This run uses the ASAP7 PDK with modified .lib files. The gates' delay, capacitance and power values were changed, so the results differ from those of the original ASAP7. The other PDK files (.lef, .gds, wire RC) are unchanged.

## src/rtl/hear_freq_pkg.sv

```systemverilog
// Shared command codes and tone-band classifier for hear_freq.
package hear_freq_pkg;

    typedef logic [2:0] cmd_t;

    localparam cmd_t CMD_NONE = 3'b000;
    localparam cmd_t CMD_500  = 3'b001;
    localparam cmd_t CMD_1K   = 3'b010;
    localparam cmd_t CMD_1K5  = 3'b100;

    function automatic cmd_t classify(
        input logic [31:0] n,
        input logic [31:0] f1_lo,
        input logic [31:0] f1_hi,
        input logic [31:0] f2_lo,
        input logic [31:0] f2_hi,
        input logic [31:0] f3_lo,
        input logic [31:0] f3_hi
    );
        cmd_t c;
        c = CMD_NONE;
        unique case (1'b1)
            (n >= f1_lo && n <= f1_hi): c = CMD_500;
            (n >= f2_lo && n <= f2_hi): c = CMD_1K;
            (n >= f3_lo && n <= f3_hi): c = CMD_1K5;
            default:                    c = CMD_NONE;
        endcase
        return c;
    endfunction

endpackage

```

## src/rtl/mic_edge_sync.sv

```systemverilog
// Two-flop synchroniser plus delay flop; rise pulses one cycle per
// synchronised rising edge of the mic comparator.
module mic_edge_sync (
    input  logic clk,
    input  logic rst_n,
    input  logic d_async,
    output logic q_sync,
    output logic rise
);

    logic s1;
    logic s2;
    logic prev;

    always_ff @(posedge clk or negedge rst_n) begin
        if (!rst_n) begin
            s1   <= 1'b0;
            s2   <= 1'b0;
            prev <= 1'b0;
        end else begin
            s1   <= d_async;
            s2   <= s1;
            prev <= s2;
        end
    end

    assign q_sync = s2;
    assign rise   = s2 & ~prev;

endmodule

```

## src/rtl/hear_freq.sv

```systemverilog
// Windowed edge-count tone detector. Define HEAR_FREQ_CONFIRM_EN to
// require two matching windows before a new nonzero command is shown.
module hear_freq
    import hear_freq_pkg::*;
#(
    parameter int unsigned WINDOW_CYCLES = 10_000_000,
    parameter int unsigned CNT_W         = 16,
    parameter int unsigned F1_LO         = 40,
    parameter int unsigned F1_HI         = 60,
    parameter int unsigned F2_LO         = 90,
    parameter int unsigned F2_HI         = 110,
    parameter int unsigned F3_LO         = 140,
    parameter int unsigned F3_HI         = 160
) (
    input  logic       clk,
    input  logic       rst_n,
    input  logic       enable,
    input  logic       mic,
    output logic       led,
    output logic [2:0] command
);

    localparam int unsigned WIN_W =
        (WINDOW_CYCLES > 1) ? $clog2(WINDOW_CYCLES) : 1;
    localparam logic [WIN_W-1:0] WIN_LAST = WIN_W'(WINDOW_CYCLES - 1);
    localparam logic [CNT_W-1:0] CNT_MAX  = '1;

    logic [WIN_W-1:0] win_cnt;
    logic [CNT_W-1:0] edge_cnt;
    logic [CNT_W-1:0] edge_nxt;
    logic             mic_sync;
    logic             mic_rise;
    logic             pulse;
    logic             last;
    cmd_t             result;

`ifdef HEAR_FREQ_CONFIRM_EN
    cmd_t             prev_res;
`endif

    mic_edge_sync u_sync (
        .clk     (clk),
        .rst_n   (rst_n),
        .d_async (mic),
        .q_sync  (mic_sync),
        .rise    (mic_rise)
    );

    // rise already implies the synchronised level is high
    assign pulse = mic_rise & mic_sync;
    assign last  = (win_cnt == WIN_LAST);

    // total includes a pulse landing on the terminal cycle
    always_comb begin
        edge_nxt = edge_cnt;
        if (pulse && edge_cnt != CNT_MAX) begin
            edge_nxt = edge_cnt + CNT_W'(1);
        end
        result = classify(32'(edge_nxt),
                          F1_LO, F1_HI,
                          F2_LO, F2_HI,
                          F3_LO, F3_HI);
    end

    always_ff @(posedge clk or negedge rst_n) begin
        if (!rst_n) begin
            win_cnt  <= '0;
            edge_cnt <= '0;
            command  <= CMD_NONE;
            led      <= 1'b0;
`ifdef HEAR_FREQ_CONFIRM_EN
            prev_res <= CMD_NONE;
`endif
        end else if (!enable) begin
            win_cnt  <= '0;
            edge_cnt <= '0;
            command  <= CMD_NONE;
            led      <= 1'b0;
`ifdef HEAR_FREQ_CONFIRM_EN
            prev_res <= CMD_NONE;
`endif
        end else if (last) begin
            win_cnt  <= '0;
            edge_cnt <= '0;
`ifdef HEAR_FREQ_CONFIRM_EN
            prev_res <= result;
            if (result == CMD_NONE) begin
                command <= CMD_NONE;
                led     <= 1'b0;
            end else if (result == prev_res) begin
                command <= result;
                led     <= 1'b1;
            end
`else
            command  <= result;
            led      <= (result != CMD_NONE);
`endif
        end else begin
            win_cnt  <= win_cnt + WIN_W'(1);
            edge_cnt <= edge_nxt;
        end
    end

endmodule

```

## config.mk

```make
export PLATFORM = asap7
export DESIGN_NAME = hear_freq
export DESIGN_NICKNAME = d
export VERILOG_FILES = /design/src/rtl/hear_freq_pkg.sv /design/src/rtl/mic_edge_sync.sv /design/src/rtl/hear_freq.sv
export SDC_FILE = /design/constraint.sdc
export NUM_CORES = 1
export LEC_CHECK = 0
export ABC_AREA = 1
export BC_NLDM_LIB_FILES = /design/modified/asap7sc7p5t_AO_RVT_FF_nldm_211120.lib /design/modified/asap7sc7p5t_INVBUF_RVT_FF_nldm_220122.lib /design/modified/asap7sc7p5t_OA_RVT_FF_nldm_211120.lib /design/modified/asap7sc7p5t_SIMPLE_RVT_FF_nldm_211120.lib /design/modified/asap7sc7p5t_SEQ_RVT_FF_nldm_220123.lib
export BUFFER_PORTS_ARGS = -buffer_cell BUFx2_ASAP7_75t_R
export CORE_AREA = 1 1 10.6 10.8
export CORNER = BC
export CTS_CLUSTER_DIAMETER = 10
export CTS_CLUSTER_SIZE = 14
export DETAILED_ROUTE_END_ITERATION = 10
export DIE_AREA = 0 0 11.6 11.8
export PLACE_DENSITY = 0.68
export SYNTH_ARGS = -nofsm -noshare
export SYNTH_HDL_FRONTEND = slang
export SYNTH_HIERARCHICAL = 1
export SYNTH_MINIMUM_KEEP_SIZE = 0
export SYNTH_SLANG_ARGS = --single-unit
```

## constraint.sdc

```tcl
# times in ps, capacitances in fF
create_clock -name clk -period 180 [get_ports clk]
set_input_delay 54 -clock clk [delete_from_list [all_inputs] [get_ports clk]]
set_output_delay 54 -clock clk [all_outputs]
set_load 1 [all_outputs]
```

## asap7_excerpts/config.mk

```make
# Some lines of asap7/config.mk
# A value set with ?= is a default, which the design's own settings replace.
export DONT_USE_CELLS          = *x1p*_ASAP7* *xp*_ASAP7*
export DONT_USE_CELLS          += SDF* ICG*
export MIN_ROUTING_LAYER       ?= M2
export MIN_CLK_ROUTING_LAYER   ?= M4
export MAX_ROUTING_LAYER       ?= M7
```

## asap7_excerpts/tech.lef

```lef
# Some lines of asap7/lef/asap7_tech_1x_201209.lef
LAYER M1
  TYPE ROUTING ;
  DIRECTION VERTICAL ;
  PITCH 0.036 ;
  WIDTH 0.018 ;
END M1
LAYER M2
  TYPE ROUTING ;
  DIRECTION HORIZONTAL ;
  WIDTH 0.018 ;
  PITCH 0.045 0.036 ;
END M2
LAYER M3
  TYPE ROUTING ;
  DIRECTION VERTICAL ;
  PITCH 0.036 ;
  WIDTH 0.018 ;
END M3
LAYER M4
  TYPE ROUTING ;
  DIRECTION HORIZONTAL ;
  PITCH 0.048 ;
  WIDTH 0.024 ;
END M4
LAYER M5
  TYPE ROUTING ;
  DIRECTION VERTICAL ;
  PITCH 0.048 ;
  WIDTH 0.024 ;
END M5
LAYER M6
  TYPE ROUTING ;
  DIRECTION HORIZONTAL ;
  PITCH 0.064 ;
  WIDTH 0.032 ;
END M6
LAYER M7
  TYPE ROUTING ;
  DIRECTION VERTICAL ;
  PITCH 0.064 ;
  WIDTH 0.032 ;
  TYPE ROUTING ;
  DIRECTION VERTICAL ;
END M7
# Some lines of asap7/lef/asap7sc7p5t_28_R_1x_220121a.lef
SITE asap7sc7p5t
  CLASS CORE ;
  SIZE 0.054 BY 0.270 ;
END asap7sc7p5t
```

## asap7_excerpts/setRC.tcl

```tcl
# Some lines of asap7/setRC.tcl
# Resistance in kohm and capacitance in fF, per um of wire. Final timing uses extracted values instead.
set_layer_rc -layer M2 -resistance 4.62311E-02 -capacitance 1.84542E-01
set_layer_rc -layer M3 -resistance 3.63251E-02 -capacitance 1.53955E-01
set_layer_rc -layer M4 -resistance 2.03083E-02 -capacitance 1.89434E-01
set_layer_rc -layer M5 -resistance 1.93005E-02 -capacitance 1.71593E-01
set_layer_rc -layer M6 -resistance 1.18619E-02 -capacitance 1.76146E-01
set_layer_rc -layer M7 -resistance 1.25311E-02 -capacitance 1.47030E-01
set_wire_rc -signal -resistance 3.23151E-02 -capacitance 1.73323E-01
set_wire_rc -clock -resistance 5.13971E-02 -capacitance 1.44549E-01
```

## asap7_excerpts/modified/cells.lib

```liberty
/* Modified .lib (not the original ASAP7 values) */
/* An excerpt, not the whole library; the values are the modified ones that the flow read. Cells:
   for some kinds of gate, the type with the most instances after synthesis of run 1. Some cells of
   the worst setup path after layout of run 1 are included. Delay tables are given for some arcs of
   that path, cut to the rows and columns near its slews and loads. Further tables are examples,
   with their first few index points only. Units and nominal conditions, the same in each file, are
   given once. Other cells, attributes and tables are omitted. */
/* /design/modified/asap7sc7p5t_AO_RVT_FF_nldm_211120.lib (modified) */
library (asap7sc7p5t_AO_RVT_FF_nldm_211120) {
  delay_model : table_lookup;
  capacitive_load_unit (1,ff);
  leakage_power_unit : "1pW";
  time_unit : "1ps";
  voltage_unit : "1V";
  input_threshold_pct_fall : 50;
  input_threshold_pct_rise : 50;
  nom_voltage : 0.77;
  output_threshold_pct_fall : 50;
  output_threshold_pct_rise : 50;
  slew_lower_threshold_pct_fall : 10;
  slew_lower_threshold_pct_rise : 10;
  slew_upper_threshold_pct_fall : 90;
  slew_upper_threshold_pct_rise : 90;
  lu_table_template (delay_template_7x7_x1) {
    variable_1 : input_net_transition;
    variable_2 : total_output_net_capacitance;
  }
  cell (AO21x1_ASAP7_75t_R) {
    area : 0.08748;
    pin (Y) {
      direction : output;
      function : "(A1 * A2) + (B)";
      timing () {
        related_pin : "A1";
        timing_sense : positive_unate;
        timing_type : combinational;
        cell_fall (delay_template_7x7_x1) {
          index_1 ("5, 10, 20");
          index_2 ("1.44, 2.88, 5.76, 11.52");
          values ( \
            "10.1935, 12.5389, 16.8317, 25.1405", \
            "11.118, 13.4665, 17.7624, 26.0761", \
            "12.9124, 15.2653, 19.5646, 27.8846" \
          );
        }
      }
    }
    pin (A1) {
      direction : input;
      capacitance : 0.669609;
    }
    pin (A2) {
      direction : input;
      capacitance : 0.684907;
    }
    pin (B) {
      direction : input;
      capacitance : 0.68522;
    }
  }
  cell (AOI21x1_ASAP7_75t_R) {
    area : 0.11664;
    leakage_power () {
      value : 39.5884;
    }
    pin (Y) {
      direction : output;
      function : "(!A1 * !B) + (!A2 * !B)";
    }
    pin (A1) {
      direction : input;
      capacitance : 1.33897;
    }
    pin (A2) {
      direction : input;
      capacitance : 1.17695;
    }
    pin (B) {
      direction : input;
      capacitance : 1.34095;
    }
  }
}
/* /design/modified/asap7sc7p5t_INVBUF_RVT_FF_nldm_220122.lib (modified) */
library (asap7sc7p5t_INVBUF_RVT_FF_nldm_211120) {
  lu_table_template (delay_template_7x7_x1) {
    variable_1 : input_net_transition;
    variable_2 : total_output_net_capacitance;
  }
  cell (BUFx2_ASAP7_75t_R) {
    area : 0.0729;
    leakage_power () {
      value : 46.0987;
    }
    pin (Y) {
      direction : output;
      function : "A";
    }
    pin (A) {
      direction : input;
      capacitance : 0.427011;
    }
  }
  cell (BUFx3_ASAP7_75t_R) {
    area : 0.08748;
    pin (Y) {
      direction : output;
      function : "A";
      timing () {
        related_pin : "A";
        timing_sense : positive_unate;
        timing_type : combinational;
        cell_rise (delay_template_7x7_x1) {
          index_1 ("5, 10, 20");
          index_2 ("11.52, 23.04");
          values ( \
            "11.8158, 17.4712", \
            "12.6343, 18.2905", \
            "14.1122, 19.7702" \
          );
        }
      }
    }
    pin (A) {
      direction : input;
      capacitance : 0.5132;
    }
  }
  cell (INVx1_ASAP7_75t_R) {
    area : 0.04374;
    leakage_power () {
      value : 26.7453;
    }
    pin (Y) {
      direction : output;
      function : "!A";
      timing () {
        related_pin : "A";
        timing_sense : negative_unate;
        timing_type : combinational;
        cell_fall (delay_template_7x7_x1) {
          index_1 ("5, 10, 20");
          index_2 ("0.72, 1.44");
          values ( \
            "2.67533, 3.63591", \
            "3.36895, 4.52392", \
            "4.2416, 5.79131" \
          );
        }
      }
    }
    pin (A) {
      direction : input;
      capacitance : 0.656367;
    }
  }
}
/* /design/modified/asap7sc7p5t_OA_RVT_FF_nldm_211120.lib (modified) */
library (asap7sc7p5t_OA_RVT_FF_nldm_211120) {
  lu_table_template (delay_template_7x7_x1) {
    variable_1 : input_net_transition;
    variable_2 : total_output_net_capacitance;
  }
  cell (OAI21x1_ASAP7_75t_R) {
    area : 0.11664;
    leakage_power () {
      value : 83.3329;
    }
    pin (Y) {
      direction : output;
      function : "(!A1 * !A2) + (!B)";
      timing () {
        related_pin : "A1";
        timing_sense : negative_unate;
        timing_type : combinational;
        cell_rise (delay_template_7x7_x1) {
          index_1 ("5, 10, 20");
          index_2 ("0.72, 1.44");
          values ( \
            "5.03191, 6.29643", \
            "6.02548, 7.27016", \
            "7.68365, 9.22317" \
          );
        }
      }
    }
    pin (A1) {
      direction : input;
      capacitance : 1.37552;
    }
    pin (A2) {
      direction : input;
      capacitance : 1.1976;
    }
    pin (B) {
      direction : input;
      capacitance : 1.53057;
    }
  }
}
/* /design/modified/asap7sc7p5t_SIMPLE_RVT_FF_nldm_211120.lib (modified) */
library (asap7sc7p5t_SIMPLE_RVT_FF_nldm_250407) {
  lu_table_template (delay_template_7x7) {
    variable_1 : input_net_transition;
    variable_2 : total_output_net_capacitance;
  }
  power_lut_template (power_template_7x7) {
    variable_1 : input_transition_time;
    variable_2 : total_output_net_capacitance;
  }
  cell (AND3x1_ASAP7_75t_R) {
    area : 0.08748;
    cell_leakage_power : 36.1101;
    leakage_power () {
      value : 36.1101;
    }
    pin (Y) {
      direction : output;
      function : "(A * B * C)";
      timing () {
        related_pin : "A";
        timing_sense : positive_unate;
        timing_type : combinational;
        cell_rise (delay_template_7x7) {
          index_1 ("10, 20, 40");
          index_2 ("0.72, 1.44");
          values ( \
            "14.0233, 16.1224", \
            "16.0757, 18.1859", \
            "18.8404, 20.9717" \
          );
        }
      }
    }
    pin (A) {
      direction : input;
      capacitance : 0.483458;
    }
    pin (B) {
      direction : input;
      capacitance : 0.453211;
    }
    pin (C) {
      direction : input;
      capacitance : 0.477609;
    }
  }
  cell (NAND2x1_ASAP7_75t_R) {
    area : 0.08748;
    cell_leakage_power : 60.6089;
    leakage_power () {
      value : 60.6089;
    }
    pin (Y) {
      direction : output;
      function : "(!A) + (!B)";
      timing () {
        related_pin : "A";
        timing_sense : negative_unate;
        timing_type : combinational;
        cell_rise (delay_template_7x7) {
          index_1 ("5, 10, 20, 40");
          index_2 ("0.72, 1.44, 2.88");
          values ( \
            "4.65296, 5.85432, 8.18958", \
            "5.63639, 6.84492, 9.19608", \
            "7.37658, 8.81454, 11.2584", \
            "9.8955, 11.7436, 14.9278" \
          );
        }
      }
      internal_power () {
        related_pin : "B";
        rise_power (power_template_7x7) {
          index_1 ("5, 10");
          index_2 ("0.72, 1.44");
          values ( \
            "0.209784, 0.229361", \
            "0.191335, 0.208321" \
          );
        }
      }
    }
    pin (A) {
      direction : input;
      capacitance : 1.19767;
    }
    pin (B) {
      direction : input;
      capacitance : 1.19941;
    }
  }
  cell (NOR2x1_ASAP7_75t_R) {
    area : 0.08748;
    cell_leakage_power : 24.3126;
    leakage_power () {
      value : 24.3126;
    }
    pin (Y) {
      direction : output;
      function : "(!A * !B)";
      internal_power () {
        related_pin : "B";
        rise_power (power_template_7x7) {
          index_1 ("5, 10, 20");
          index_2 ("0.72, 1.44");
          values ( \
            "0.582777, 0.596245", \
            "0.567803, 0.578972", \
            "0.565157, 0.570824" \
          );
        }
      }
    }
    pin (A) {
      direction : input;
      capacitance : 0.795291;
    }
    pin (B) {
      direction : input;
      capacitance : 0.806059;
    }
  }
  cell (NOR2x2_ASAP7_75t_R) {
    area : 0.1458;
    pin (Y) {
      direction : output;
      function : "(!A * !B)";
      timing () {
        related_pin : "A";
        timing_sense : negative_unate;
        timing_type : combinational;
        cell_fall (delay_template_7x7) {
          index_1 ("10, 20, 40");
          index_2 ("1.44, 2.88");
          values ( \
            "7.68646, 9.3407", \
            "9.7512, 11.8482", \
            "12.5375, 15.2957" \
          );
        }
      }
    }
    pin (A) {
      direction : input;
      capacitance : 1.53907;
    }
    pin (B) {
      direction : input;
      capacitance : 1.6254;
    }
  }
  cell (OR4x1_ASAP7_75t_R) {
    area : 0.10206;
    cell_leakage_power : 44.3886;
    leakage_power () {
      value : 44.3886;
    }
    pin (Y) {
      direction : output;
      function : "(A) + (B) + (C) + (D)";
      timing () {
        related_pin : "A";
        timing_sense : positive_unate;
        timing_type : combinational;
        cell_rise (delay_template_7x7) {
          index_1 ("5, 10");
          index_2 ("0.72, 1.44, 2.88");
          values ( \
            "6.54492, 7.89626, 10.4306", \
            "7.48007, 8.83305, 11.3748" \
          );
        }
      }
    }
    pin (A) {
      direction : input;
      capacitance : 0.479559;
    }
    pin (B) {
      direction : input;
      capacitance : 0.447961;
    }
    pin (C) {
      direction : input;
      capacitance : 0.447004;
    }
    pin (D) {
      direction : input;
      capacitance : 0.460223;
    }
  }
  cell (TIEHIx1_ASAP7_75t_R) {
    area : 0.04374;
    cell_leakage_power : 0.752416;
    leakage_power () {
      value : 0.752416;
    }
    pin (H) {
      direction : output;
      function : "1";
    }
  }
  cell (XOR2x2_ASAP7_75t_R) {
    area : 0.16038;
    cell_leakage_power : 132.485;
    leakage_power () {
      value : 132.485;
    }
    pin (Y) {
      direction : output;
      function : "(A * !B) + (!A * B)";
      timing () {
        related_pin : "A";
        timing_sense : non_unate;
        timing_type : combinational;
        cell_rise (delay_template_7x7) {
          index_1 ("5, 10");
          index_2 ("1.44, 2.88");
          values ( \
            "24.4097, 27.1416", \
            "25.9603, 28.6965" \
          );
        }
      }
    }
    pin (A) {
      direction : input;
      capacitance : 0.766786;
    }
    pin (B) {
      direction : input;
      capacitance : 0.83294;
    }
  }
}
/* /design/modified/asap7sc7p5t_SEQ_RVT_FF_nldm_220123.lib (modified) */
library (asap7sc7p5t_SEQ_RVT_FF_nldm_220123) {
  lu_table_template (delay_template_7x7) {
    variable_1 : input_net_transition;
    variable_2 : total_output_net_capacitance;
  }
  power_lut_template (passive_power_template_7x1) {
    variable_1 : input_transition_time;
  }
  cell (DFFASRHQNx1_ASAP7_75t_R) {
    area : 0.37908;
    leakage_power () {
      value : 122.029;
    }
    pin (QN) {
      direction : output;
      function : "IQN";
      timing () {
        related_pin : "CLK";
        timing_sense : non_unate;
        timing_type : rising_edge;
        cell_rise (delay_template_7x7) {
          index_1 ("5, 10, 20");
          index_2 ("1.44, 2.88, 5.76");
          values ( \
            "30.7616, 35.1921, 42.5474", \
            "31.9208, 36.3534, 43.7071", \
            "33.979, 38.4112, 45.7673" \
          );
        }
      }
    }
    pin (CLK) {
      direction : input;
      capacitance : 0.503152;
      internal_power () {
        when : "(!D * !RESETN * !SETN * !QN)";
        rise_power (passive_power_template_7x1) {
          index_1 ("5, 10, 20");
          values ( \
            "0.351225, 0.346143, 0.341221" \
          );
        }
      }
    }
    pin (D) {
      direction : input;
      capacitance : 0.623429;
    }
    pin (RESETN) {
      direction : input;
      capacitance : 0.802909;
    }
    pin (SETN) {
      direction : input;
      capacitance : 1.16446;
    }
    ff (IQN,IQNN) {
      clear : "!SETN";
      clocked_on : "CLK";
      next_state : "!D";
      preset : "!RESETN";
    }
  }
}
```

(results with the modified .lib)
Cells and area after synthesis of run 1, for the excerpt's cell types
- cells by type (cell type ; count ; area of all instances (um2)):
    NAND2x1 ; 75 ; 6.561
    INVx1 ; 70 ; 3.062
    DFFASRHQNx1 ; 47 ; 17.817
    NOR2x1 ; 37 ; 3.237
    AOI21x1 ; 18 ; 2.100
    AND3x1 ; 15 ; 1.312
    OAI21x1 ; 14 ; 1.633
    NOR2x2 ; 10 ; 1.458
    AO21x1 ; 10 ; 0.875
    OR4x1 ; 5 ; 0.510
    BUFx2 ; 5 ; 0.364
    XOR2x2 ; 2 ; 0.321
    BUFx3 ; 2 ; 0.175
    TIEHIx1 ; 2 ; 0.087
    types not in the excerpt (17) ; 44 ; 5.599
    all cells ; 356 ; 45.111

Cell delays on the worst setup path of the routed design of run 1
Extracted parasitics: loads include the wires, and delays are computed at the effective capacitance, not at the whole load.
- path kind: register to register
- launch clock arrival: 20.8 ps
- arc by arc (cell type ; arc ; edges ; input wire delay (ps) ; input transition (ps) ; load capacitance (fF) ; cell delay (ps) ; arrival at the output (ps)):
    DFFASRHQNx1 ; CLK->QN ; rise->rise ; 0.0 ; 16.2 ; 4.13 ; 40.7 ; 61.5
    NOR2x2 ; A->Y ; rise->fall ; 0.3 ; 27.2 ; 1.47 ; 10.8 ; 72.6
    INVx1 ; A->Y ; fall->rise ; 0.1 ; 11.2 ; 2.99 ; 7.5 ; 80.1
    NOR2x2 ; B->Y ; rise->fall ; 0.2 ; 11.8 ; 2.16 ; 7.7 ; 88.1
    NAND2x1 ; B->Y ; fall->rise ; 0.1 ; 12.0 ; 3.11 ; 9.0 ; 97.2
    NOR2x1 ; B->Y ; rise->fall ; 0.2 ; 14.3 ; 1.93 ; 10.3 ; 107.7
    NAND2x1 ; B->Y ; fall->rise ; 0.1 ; 14.9 ; 3.03 ; 9.5 ; 117.4
    INVx1 ; A->Y ; rise->fall ; 0.2 ; 13.9 ; 1.37 ; 4.9 ; 122.4
    AO21x1 ; A1->Y ; fall->fall ; 0.0 ; 5.9 ; 4.07 ; 14.3 ; 136.8
    NAND2x1 ; A->Y ; fall->rise ; 0.2 ; 15.0 ; 1.29 ; 7.5 ; 144.5
    BUFx3 ; A->Y ; rise->rise ; 0.1 ; 8.5 ; 22.59 ; 14.6 ; 159.2
    AND3x1 ; A->Y ; rise->rise ; 6.9 ; 35.7 ; 0.69 ; 18.1 ; 184.2
- arrival: 184.3 ps
- data required time: 191.3 ps
- path slack: 7.0 ps

(results with the modified .lib)
==> results of run 1 <==
-- synthesized netlist by cell type, types with 2 or more instances --
cell type    instances
XOR2x2               2
OR2x2                3
DFFASRHQNx1         47
NOR2x2              10
OA21x2               4
BUFx3                2
OAI21x1             14
AOI21x1             18
BUFx2                5
AND3x1              15
AO21x1              10
BUFx6f               3
OR5x1                4
NAND2x2              6
OR3x1                2
INVx2                3
NOR2x1              37
AND2x2               2
INVx1               70
NAND2x1             75
AND4x1               2
AND5x1               2
NAND3x1              7
TIEHIx1              2
OR4x1                5
-- final timing paths --
kind                            slack [ps]  startpoint  depth (start not counted)       endpoint
min in group asynchronous               42       rst_n                          1    u_sync/prev
max in group asynchronous              116       rst_n                          1     command[1]
worst min register to register          22   u_sync/s1                          1  u_sync/q_sync
worst min-delay path                    22   u_sync/s1                          1  u_sync/q_sync
worst max-delay path                     7  win_cnt[0]                         11    win_cnt[12]
worst max register to register           7  win_cnt[0]                         11    win_cnt[12]
-- layer usage --
metal / GRT usage [%] / vias to the layer above / share of wire, %
M1: - / 1152 / -
M2: 14.3 / 1576 / 39
M3: 14.0 / 89 / 53
M4: 1.25 / 12 / 6.2
M5: 1.44 / 0 / 2.0
M6: 0 / 0 / 0
M7: 0 / - / 0
-- area by class of cell --
class                           instances  area, um2
Sequential cell                        47       17.8
Fill cell                             517       43.0
Clock inverter                          3      0.175
Multi-Input combinational cell        223       22.9
Tie cell                               47       2.06
Clock buffer                            5      0.365
Timing Repair Buffer                   15       1.27
Inverter                               73       3.24
Tap cell                               72       2.10
-- flip-flops by register name (all words and copies together) (netlist names) --
| name | flops |
|---|---|
| command | 3 |
| win_cnt | 24 |
| u_sync/s1 | 1 |
| led | 1 |
| edge_cnt | 16 |
| u_sync/q_sync | 1 |
| u_sync/prev | 1 |
-- power breakdown --
group          internal, mW  switching [mW]  total (mW)
Combinational        0.0203          0.0515      0.0718
Clock                0.0358           0.126       0.162
Sequential            0.247         0.00568       0.252
-- kinds of logic (layout without fill, tap and decap cells) --
| group | Yosys count | in the layout | share of synthesized area [%] |
|---|---|---|---|
| other | 2 | 47 | 0.194 |
| xor gates and xnor gates | 3 | 3 | 1.10 |
| and+or+nand+nor | 172 | 172 | 37.8 |
| buffers and inverters | 84 | 96 | 9.60 |
| AOI/OAI and AO/OA | 48 | 48 | 11.8 |
| DFF | 47 | 47 | 39.5 |
-- per-stage QoR --
step                      setup WS (ps)  instances  util [%]  instance area (um2)  power (mW)
after floorplan                    20.9        401         -                 47.1       0.318
after global routing              0.850        485      53.7                 49.9       0.508
after global placement             12.7        477      53.1                 49.4       0.331
after detailed placement           10.9        477      53.1                 49.4       0.332
after CTS                          9.71        485      53.7                 49.9       0.493
final                              7.01        485      53.7                 49.9       0.486
==> impl_metrics.py, run 1 <==
metrics = {
    "status": {
        "status": "completed",
    },
    "drt": {
        "ant_nets": 0,
        "routed_wl_um": 662,
        "wl_m2_um": 259,
        "viasPerCell": 5.83,
        "m3_length_um": 348,
        "vias": 2829,
        "drc": 0,
        "routed-wl-m4_um": 41,
        "wire_per_inst_um": 1.36,
        "drt_first_pass_iters": 2,
        "drtIter0Drc": 42,
    },
    "setup_path": {
        "crit_path_frequent_cell": "NAND2x1",
        "cp_slowest_cell": "DFFASRHQNx1",
        "critPathTopFamily": "simple AND/OR/NAND/NOR gates",
        "path_buf_inv": 3,
        "worstPathRequired_ps": 191,
        "slowest_delay_ps": 41,
        "critPathCaptureType": "flop",
        "path_cells": "NOR2x2 > INVx1 > NOR2x2 > NAND2x1 > NOR2x1 > NAND2x1 > INVx1 > AO21x1 > NAND2x1 > BUFx3 > AND3x1",
        "cp-start-kind": "flop",
        "crit_type": "flop to flop",
        "worst-path-max-fanout": 19,
        "arrival_ps": 184,
    },
    "clock_network": {
        "h-tree-depth": 2,
        "post_cts_resized": 0,
        "numCtsBuffers": 5,
        "post-cts-setup-buffers": 0,
        "clock_path_buffers": 2,
        "root_buffer": "BUFx2",
        "cts_tree": "done",
        "cts.clk_slew.worst_paths_ps": 18,
        "clock_sinks": 47,
        "clock_latency_ps": 22,
        "cts_hold_buf": 0,
    },
    "finish": {
        "antenna_cells": 0,
        "drive_above_1_share_pct": 13.1,
        "area_growth_pct": 10.6,
        "mostFrequentLayoutCell": "NAND2x1",
        "most-common-layout-cells": "NAND2x1 (75), INVx1 (70), DFFASRHQNx1 (47), TIEHIx1 (47), NOR2x1 (37)",
        "nets": 416,
    },
    "synth": {
        "yosysSeqAreaShare_pct": 39.5,
        "synth_ff_type": "DFFASRHQNx1",
        "synthCells": 356,
        "syn_avg_cell_area_um2": 0.127,
        "synth_area_leaders": "DFFASRHQNx1 (39%), NAND2x1 (15%), NOR2x1 (7.2%)",
        "synth_area_um2": 45.1,
        "yosysUniqueCellTypes": 31,
        "synth_top_area_share_pct": 39.5,
        "yosys.area.top_type": "DFFASRHQNx1",
        "ys_ff_latch": 47,
        "ys.warnings.count": 33,
        "ys_async_sr_fraction_pct": 100,
    },
    "timing": {
        "rsz0062_at_grt": "no",
        "whs_ps": 21.9,
        "finalCritPeriodShare_pct": 96.1,
        "worst_pin_slew_ps": 87.6,
        "final.min_clock_period_ps": 173,
        "setup_tns_ps": 0,
        "setup_viol": 0,
        "timing_hold_violations_final": 0,
        "fin_skew_ps": 3.18,
        "finalMaxSlewViolations": 0,
        "slew_headroom_pct": 72.6,
        "fmaxAchievable_mhz": 5780,
    },
    "placed_design": {
        "post-dp-hpwl_um": 516,
        "gp_congestion": 0.514,
        "portBuffers": 7,
    },
    "power": {
        "leakage_nw": 15.7,
        "ir_worst_vdd_uv": 2880,
        "p_per_area_mw_per_mm2": 9740,
    },
    "floorplanning": {
        "io_pins": 8,
        "fp.dieW_um": 11.6,
        "die-area_um2": 137,
        "die_h_um": 11.8,
        "initial_core_util_pct": 48.6,
        "coreArea_um2": 92.9,
        "rows": 36,
    },
    "worst_hold_path": {
        "hold_class": "flop to flop",
    },
    "global_routing": {
        "grt_pass1_vias": 2697,
        "gr-total-overflow": 0,
        "grt_max_degree": 48,
        "grt_pass1_wl_um": 1160,
        "track_usage_pct": 6.39,
    },
    "run": {
        "drv_cap": 0,
    },
}
Power figures use the tool's default switching activity.
==> run 2, diff against run 1 <==
- PLACE_DENSITY: 0.68 -> 0.7
- clock period: 180 -> 150 ps (I/O delays scaled with it)
(results with the modified .lib)
==> run 2 against run 1 <==
The flow now finishes with violations (setup timing). Critical path depth is 3 higher. Power is 43% higher. Count of clock-buffer cells in the layout is 1 higher. Clock power is 81% higher. Die area stayed put. Hold slack worse by 4.5 ps. Global-route usage is 0.57 points higher. First-iteration DRC count is 14% higher. Wire length is 10% higher. Sequential share of layout area is 5.4 points lower. Clock skew is 0.16 ps higher.
==> impl_metrics.py, run 2 (same netlist as run 1, synthesis figures left out) <==
metrics = {
    "setup_path": {
        "worstPathRequired_ps": 162,
        "r2r_end": "command[2]",
        "arrival_ps": 162,
        "reg2regPathDepth": 14,
        "critPathCaptureType": "flop",
        "cp-start-kind": "flop",
        "worst-path-max-fanout": 5,
        "rrSetupSlack_ps": -0.3,
        "crit_type": "flop to flop",
        "rr_startpoint": "edge_cnt[5]",
    },
    "worst_hold_path": {
        "hold_class": "input port to flop",
        "min_from": "mic",
        "hold_depth": 1,
        "worst_hold_path.endpoint": "u_sync/s1",
    },
    "drt": {
        "wl_m2_um": 271,
        "routed-wl-m4_um": 31,
        "ant_nets": 0,
        "drc": 0,
        "drtIter0Drc": 48,
        "routed_wl_um": 730,
        "wire_per_inst_um": 1.32,
        "m3_length_um": 411,
        "vias": 3140,
        "viasPerCell": 5.68,
        "drt_first_pass_iters": 2,
    },
    "clock_network": {
        "cts_tree": "done",
        "clock_path_buffers": 2,
        "clock_latency_ps": 23,
        "numCtsBuffers": 5,
        "cts.clk_slew.worst_paths_ps": 21,
        "h-tree-depth": 2,
        "root_buffer": "BUFx2",
        "clock_sinks": 47,
    },
    "timing": {
        "timing.final.ws_setup_ps": -0.338,
        "setup_viol": 2,
        "final.min_clock_period_ps": 150,
        "slew_headroom_pct": 67.5,
        "timing_hold_violations_final": 0,
        "worst_pin_slew_ps": 104,
        "rsz0062_at_grt": "yes",
        "finalCritPeriodShare_pct": 100,
        "whs_ps": 17.4,
        "finalMaxSlewViolations": 0,
        "fmaxAchievable_mhz": 6650,
        "fin_skew_ps": 3.35,
    },
    "finish": {
        "regMostFlops": "win_cnt",
        "most-common-layout-cells": "INVx1 (65), NAND2x1 (63), BUFx3 (60)",
        "drive_above_1_share_pct": 31.2,
        "largest_registers": "win_cnt: 24 flops, edge_cnt: 16 flops, command: 3 flops",
        "area_growth_pct": 30.2,
        "finish.instance_area_um2": 58.7,
        "largest_reg_flops": 24,
        "nets": 484,
        "mostFrequentLayoutCell": "INVx1",
        "antenna_cells": 0,
    },
    "placed_design": {
        "gp_congestion": 0.526,
        "placed_cell_area_um2": 53.2,
        "dp_slack_ps": 0.827,
        "post-dp-hpwl_um": 565,
        "portBuffers": 7,
    },
    "power": {
        "ir_worst_vdd_uv": 6340,
        "leakage_nw": 22.7,
        "p_per_area_mw_per_mm2": 11900,
    },
    "floorplanning": {
        "fp.dieW_um": 11.6,
        "rows": 36,
        "die-area_um2": 137,
        "die_h_um": 11.8,
        "io_pins": 8,
        "coreArea_um2": 92.9,
        "initial_core_util_pct": 48.6,
    },
    "global_routing": {
        "grt_pass1_wl_um": 1260,
        "track_usage_pct": 6.97,
        "grt_max_degree": 48,
        "gr-total-overflow": 0,
        "grt_pass1_vias": 2916,
    },
    "status": {
        "violations": "setup timing",
        "status": "complete, but fails checks",
    },
    "run": {
        "drv_cap": 0,
    },
}
-- run 2: cell types whose count changed in the layout (fill, tap and decap cells not counted), sizes merged --
cell / before / now
INV: 76 / 75
BUF: 20 / 89
-- run 2: stage by stage --
| step | power [mW] | setup TNS, ps | cells | util, % |
|---|---|---|---|---|
| final | 0.697 | -0.505 | 553 | 63.2 |
| after detailed placement | 0.403 | 0 | 517 | 57.3 |
| after global placement | 0.402 | 0 | 517 | 57.3 |
| after CTS | 0.694 | -0.930 | 534 | 59.6 |
| after global routing | 0.719 | -42.3 | 553 | 63.2 |
| after floorplan | 0.384 | -14.4 | 401 | - |
-- run 2: worst max-delay path, stage by stage, from the launching register on --
cell and delay, ps:
DFFASRHQNx1 34, NOR2x1 12, NAND2x1 8, NOR2x2 8, BUFx3 9, NAND3x2 10
BUFx3 8, NAND2x1 5, AOI21x1 7, INVx1 4, NOR2x1 8, NAND3x1 4
INVx1 4, AOI21x1 7, AOI21x1 6
-- run 2: area by class of cell --
type | count | area [um2]
fill | 489 | 34.2
inverter | 73 | 3.35
multi-input combinational | 223 | 24.4
tie | 47 | 2.06
clock buffer | 6 | 0.802
timing repair buffer | 83 | 8.03
sequential | 47 | 17.8
tap | 72 | 2.10
clock inverter | 2 | 0.219
-- run 2: what timing repair did --
item / 4_1_cts / 5_1_grt
pin swaps: 14 / 36
endpoints found under the setup margin: 9 / 31
resized for setup: 8 / 32
endpoints found under the hold margin: 0 / 0
setup buffers: 9 / 19
hold buffers: 0 / 0
-- run 2: worst max path at each step --
stage	from	to	slack, ps	cells past startpoint
CTS	edge_cnt[4]	command[2]	-0.9	13
detailed placement	edge_cnt[1]	command[2]	0.8	13
global route	edge_cnt[2]	command[0]	-5	14
floorplan	win_cnt[0]	win_cnt[21]	-5	11
global placement	edge_cnt[9]	led	1	13
finish	edge_cnt[5]	command[2]	-0.3	14
-- run 2: power by group --
| group | switching [mW] | total (mW) | internal, mW |
|---|---|---|---|
| Sequential | 0.00593 | 0.301 | 0.295 |
| Combinational | 0.0680 | 0.102 | 0.0344 |
| Clock | 0.175 | 0.293 | 0.119 |
| Total | 0.249 | 0.697 | 0.448 |
-- run 2: routing by layer --
metal  up-vias  track usage [%]  part of all wire, %
M1        1286                -                    -
M2        1747             14.8                   37
M3          94             16.0                   56
M4          13             1.40                  4.2
M5           0             1.50                  2.1
M6           0                0                    0
M7           -                0                    0
==> run 3, diff against run 2 <==
- CORE_AREA: 1 1 10.6 10.8 -> 1 1 10.7 10.9
- DIE_AREA: 0 0 11.6 11.8 -> 0 0 11.7 11.9
- MAX_ROUTING_LAYER: not set -> M5
- PLACE_DENSITY: 0.7 -> 0.71
- SYNTH_HIERARCHICAL: 1 -> not set
- SYNTH_MINIMUM_KEEP_SIZE: 0 -> not set
(results with the modified .lib)
==> run 3 against run 2 <==
The run still ends with setup timing unresolved. Clock skew increased by 0.42 ps. Die area increased by 1.7%. Global-route usage increased by 3.0 points. Utilization decreased by 0.10 points. Worst setup slack got worse by 1.9 ps. Critical endpoint is now command[1]. Final cell count increased by 2.7%.
==> impl_metrics.py, run 3 <==
metrics = {
    "timing": {
        "whs_ps": 17.1,
        "setup_viol": 4,
        "finalCritPeriodShare_pct": 102,
        "finalMaxSlewViolations": 0,
        "slew_headroom_pct": 83.4,
        "fmaxAchievable_mhz": 6570,
        "rsz0062_at_grt": "yes",
        "timing.final.ws_setup_ps": -2.27,
        "final.min_clock_period_ps": 152,
        "worst_pin_slew_ps": 53.0,
        "fin_skew_ps": 3.77,
        "timing_hold_violations_final": 0,
    },
    "run": {
        "drv_cap": 0,
    },
    "finish": {
        "antenna_cells": 0,
        "fillers": 521,
        "mostFrequentLayoutCell": "NAND2x1",
        "area_growth_pct": 26.3,
        "largest_reg_flops": 24,
        "largest_registers": "win_cnt: 24 flops, edge_cnt: 16 flops, command: 3 flops",
        "finish.instance_area_um2": 59.3,
        "nets": 499,
        "drive_above_1_share_pct": 28.0,
        "most-common-layout-cells": "NAND2x1 (67), BUFx3 (65), INVx1 (61)",
        "regMostFlops": "win_cnt",
    },
    "setup_path": {
        "crit_path_frequent_cell": "NOR2x2",
        "worstPathRequired_ps": 169,
        "worst-path-max-fanout": 4,
        "reg2regPathDepth": 14,
        "path_cells": "NOR2x2 > NAND2x2 > NOR2x2 > AOI21x1 > BUFx6f > BUFx12f > OAI21x1 > NAND2x2 > NAND2x1 > AO21x1 > OAI21x1 > NAND2x1 > AOI21x1 > NOR2x2",
        "critPathCaptureType": "flop",
        "r2r_end": "command[1]",
        "worstSetupStartpoint": "edge_cnt[1]",
        "cp_slowest_cell": "DFFASRHQNx1",
        "cp-start-kind": "flop",
        "crit_type": "flop to flop",
        "rr_startpoint": "edge_cnt[1]",
        "endpoint": "command[1]",
        "rrSetupSlack_ps": -2,
        "slowest_delay_ps": 36,
        "arrival_ps": 171,
    },
    "floorplanning": {
        "die_h_um": 11.9,
        "fp.dieW_um": 11.7,
        "coreArea_um2": 94.0,
        "rows": 36,
        "io_pins": 8,
        "initial_core_util_pct": 50.0,
        "die-area_um2": 139,
    },
    "global_routing": {
        "track_usage_pct": 10.0,
        "grt_max_degree": 27,
        "grt_pass1_wl_um": 1400,
        "gr-total-overflow": 0,
        "grt_pass1_vias": 3147,
    },
    "synth": {
        "synth_area_um2": 46.9,
        "synth_area_leaders": "DFFASRHQNx1 (38%), NAND2x1 (13%), NOR2x1 (10%)",
        "yosysMostFrequentCell": "NAND2x1",
        "syn_avg_cell_area_um2": 0.128,
        "ys_async_sr_fraction_pct": 100,
        "yosysUniqueCellTypes": 30,
        "ys.warnings.count": 1,
        "synth_common_cells": "NAND2x1 (72), INVx1 (64), NOR2x1 (56)",
        "yosysSeqAreaShare_pct": 38.0,
        "synth_top_area_share_pct": 38.0,
        "synthCells": 368,
        "ys_ff_latch": 47,
        "synth_ff_type": "DFFASRHQNx1",
        "yosys.area.top_type": "DFFASRHQNx1",
    },
    "clock_network": {
        "root_buffer": "BUFx2",
        "numCtsBuffers": 5,
        "clock_path_buffers": 2,
        "h-tree-depth": 2,
        "cts_hold_buf": 0,
        "clock_sinks": 47,
        "cts_tree": "done",
        "cts.clk_slew.worst_paths_ps": 21,
        "clock_latency_ps": 23,
    },
    "drt": {
        "routed_wl_um": 804,
        "wire_per_inst_um": 1.42,
        "drt_first_pass_iters": 3,
        "viasPerCell": 5.72,
        "drtIter0Drc": 55,
        "ant_nets": 0,
        "vias": 3250,
        "drc": 0,
    },
    "power": {
        "p_per_area_mw_per_mm2": 10300,
        "total_power_uw": 613,
        "leakage_nw": 22.5,
        "ir_worst_vdd_uv": 4790,
    },
    "placed_design": {
        "gp_congestion": 0.583,
        "post-dp-hpwl_um": 645,
        "portBuffers": 7,
        "placed_cell_area_um2": 57.2,
    },
    "status": {
        "status": "complete, but fails checks",
        "violations": "setup timing",
    },
    "worst_hold_path": {
        "hold_class": "input port to flop",
    },
}
[run 3: cell count changes in the layout (fill, tap and decap cells not counted), moves of 4 or more]
cell	before	now
NAND2x1	63	67
NAND2x2	18	11
INVx1	65	61
NOR2x2	19	12
BUFx3	60	65
NOR2x1	28	52
NAND3x1	6	12
[run 3: cells by family (layout without fill, tap and decap cells)]
| family | count (synthesis) | after routing | synth area share (%) |
|---|---|---|---|
| AND/OR/NAND/NOR | 189 | 189 | 39.7 |
| buffers and inverters | 76 | 158 | 8.35 |
| AO/OA/AOI/OAI | 51 | 51 | 12.5 |
| flip-flops | 47 | 47 | 38.0 |
| XOR/XNOR | 4 | 4 | 1.40 |
| other | 1 | 47 | 0.0932 |
[run 3: repair_timing]
action                     4_1_cts  5_1_grt
setup buffers                    8        2
setup endpoints to repair        4        9
pin swaps                       15        4
gates resized for setup         10        2
[run 3: worst min path at each step]
stage                    from       endpoint  depth (start not counted)
floorplan           u_sync.s1  u_sync.q_sync                          1
global placement    u_sync.s1  u_sync.q_sync                          1
detailed placement  u_sync.s1  u_sync.q_sync                          1
CTS                       mic      u_sync.s1                          1
global route              mic      u_sync.s1                          1
finish                    mic      u_sync.s1                          1
[run 3: layout make-up]
| cell class | count | area (um2) | area share, % |
|---|---|---|---|
| multi-input combinational | 244 | 25.7 | 43.3 |
| sequential | 47 | 17.8 | 30.0 |
| timing repair buffer | 84 | 8.06 | 13.6 |
| inverter | 66 | 2.99 | 5.04 |
| tap | 72 | 2.10 | 3.54 |
| tie | 47 | 2.06 | 3.47 |
| clock buffer | 5 | 0.365 | 0.615 |
| clock inverter | 3 | 0.233 | 0.393 |
[run 3: routing by layer]
layer	global-route usage [%]	share of wire (%)	wire, um
M7	-	0	0
M6	-	0	0
M5	1.49	1.4	11
M4	1.27	5.0	40
M3	17.7	56	453
M2	16.4	37	298
[run 3: critical path: cells and delay by family, from the launching register on]
family / cells / cell delay (ps)
buffers and inverters: 2 / 14
AOI/OAI and AO/OA: 5 / 42
and+or+nand+nor: 7 / 51
DFF: 1 / 36
[run 3: power breakdown]
| part | internal [mW] | total, mW | leakage (nW) | switching [mW] |
|---|---|---|---|---|
| combinational | 0.0367 | 0.109 | 19.1 | 0.0727 |
| sequential | 0.293 | 0.297 | 3.07 | 0.00367 |
| clock | 0.0470 | 0.207 | 0.249 | 0.160 |
| total | 0.377 | 0.613 | 22.5 | 0.236 |
[run 3: through the flow]
step                      instances  utilization, %  TNS, ps  setup slack, ps
after floorplan                 414               -    -77.9            -18.7
after global placement          550            60.8   -0.168           -0.168
after detailed placement        550            60.8   -0.945           -0.805
after CTS                       566            62.9   -0.984           -0.984
after global routing            568            63.1    -26.1            -7.56
final                           568            63.1    -5.42            -2.27
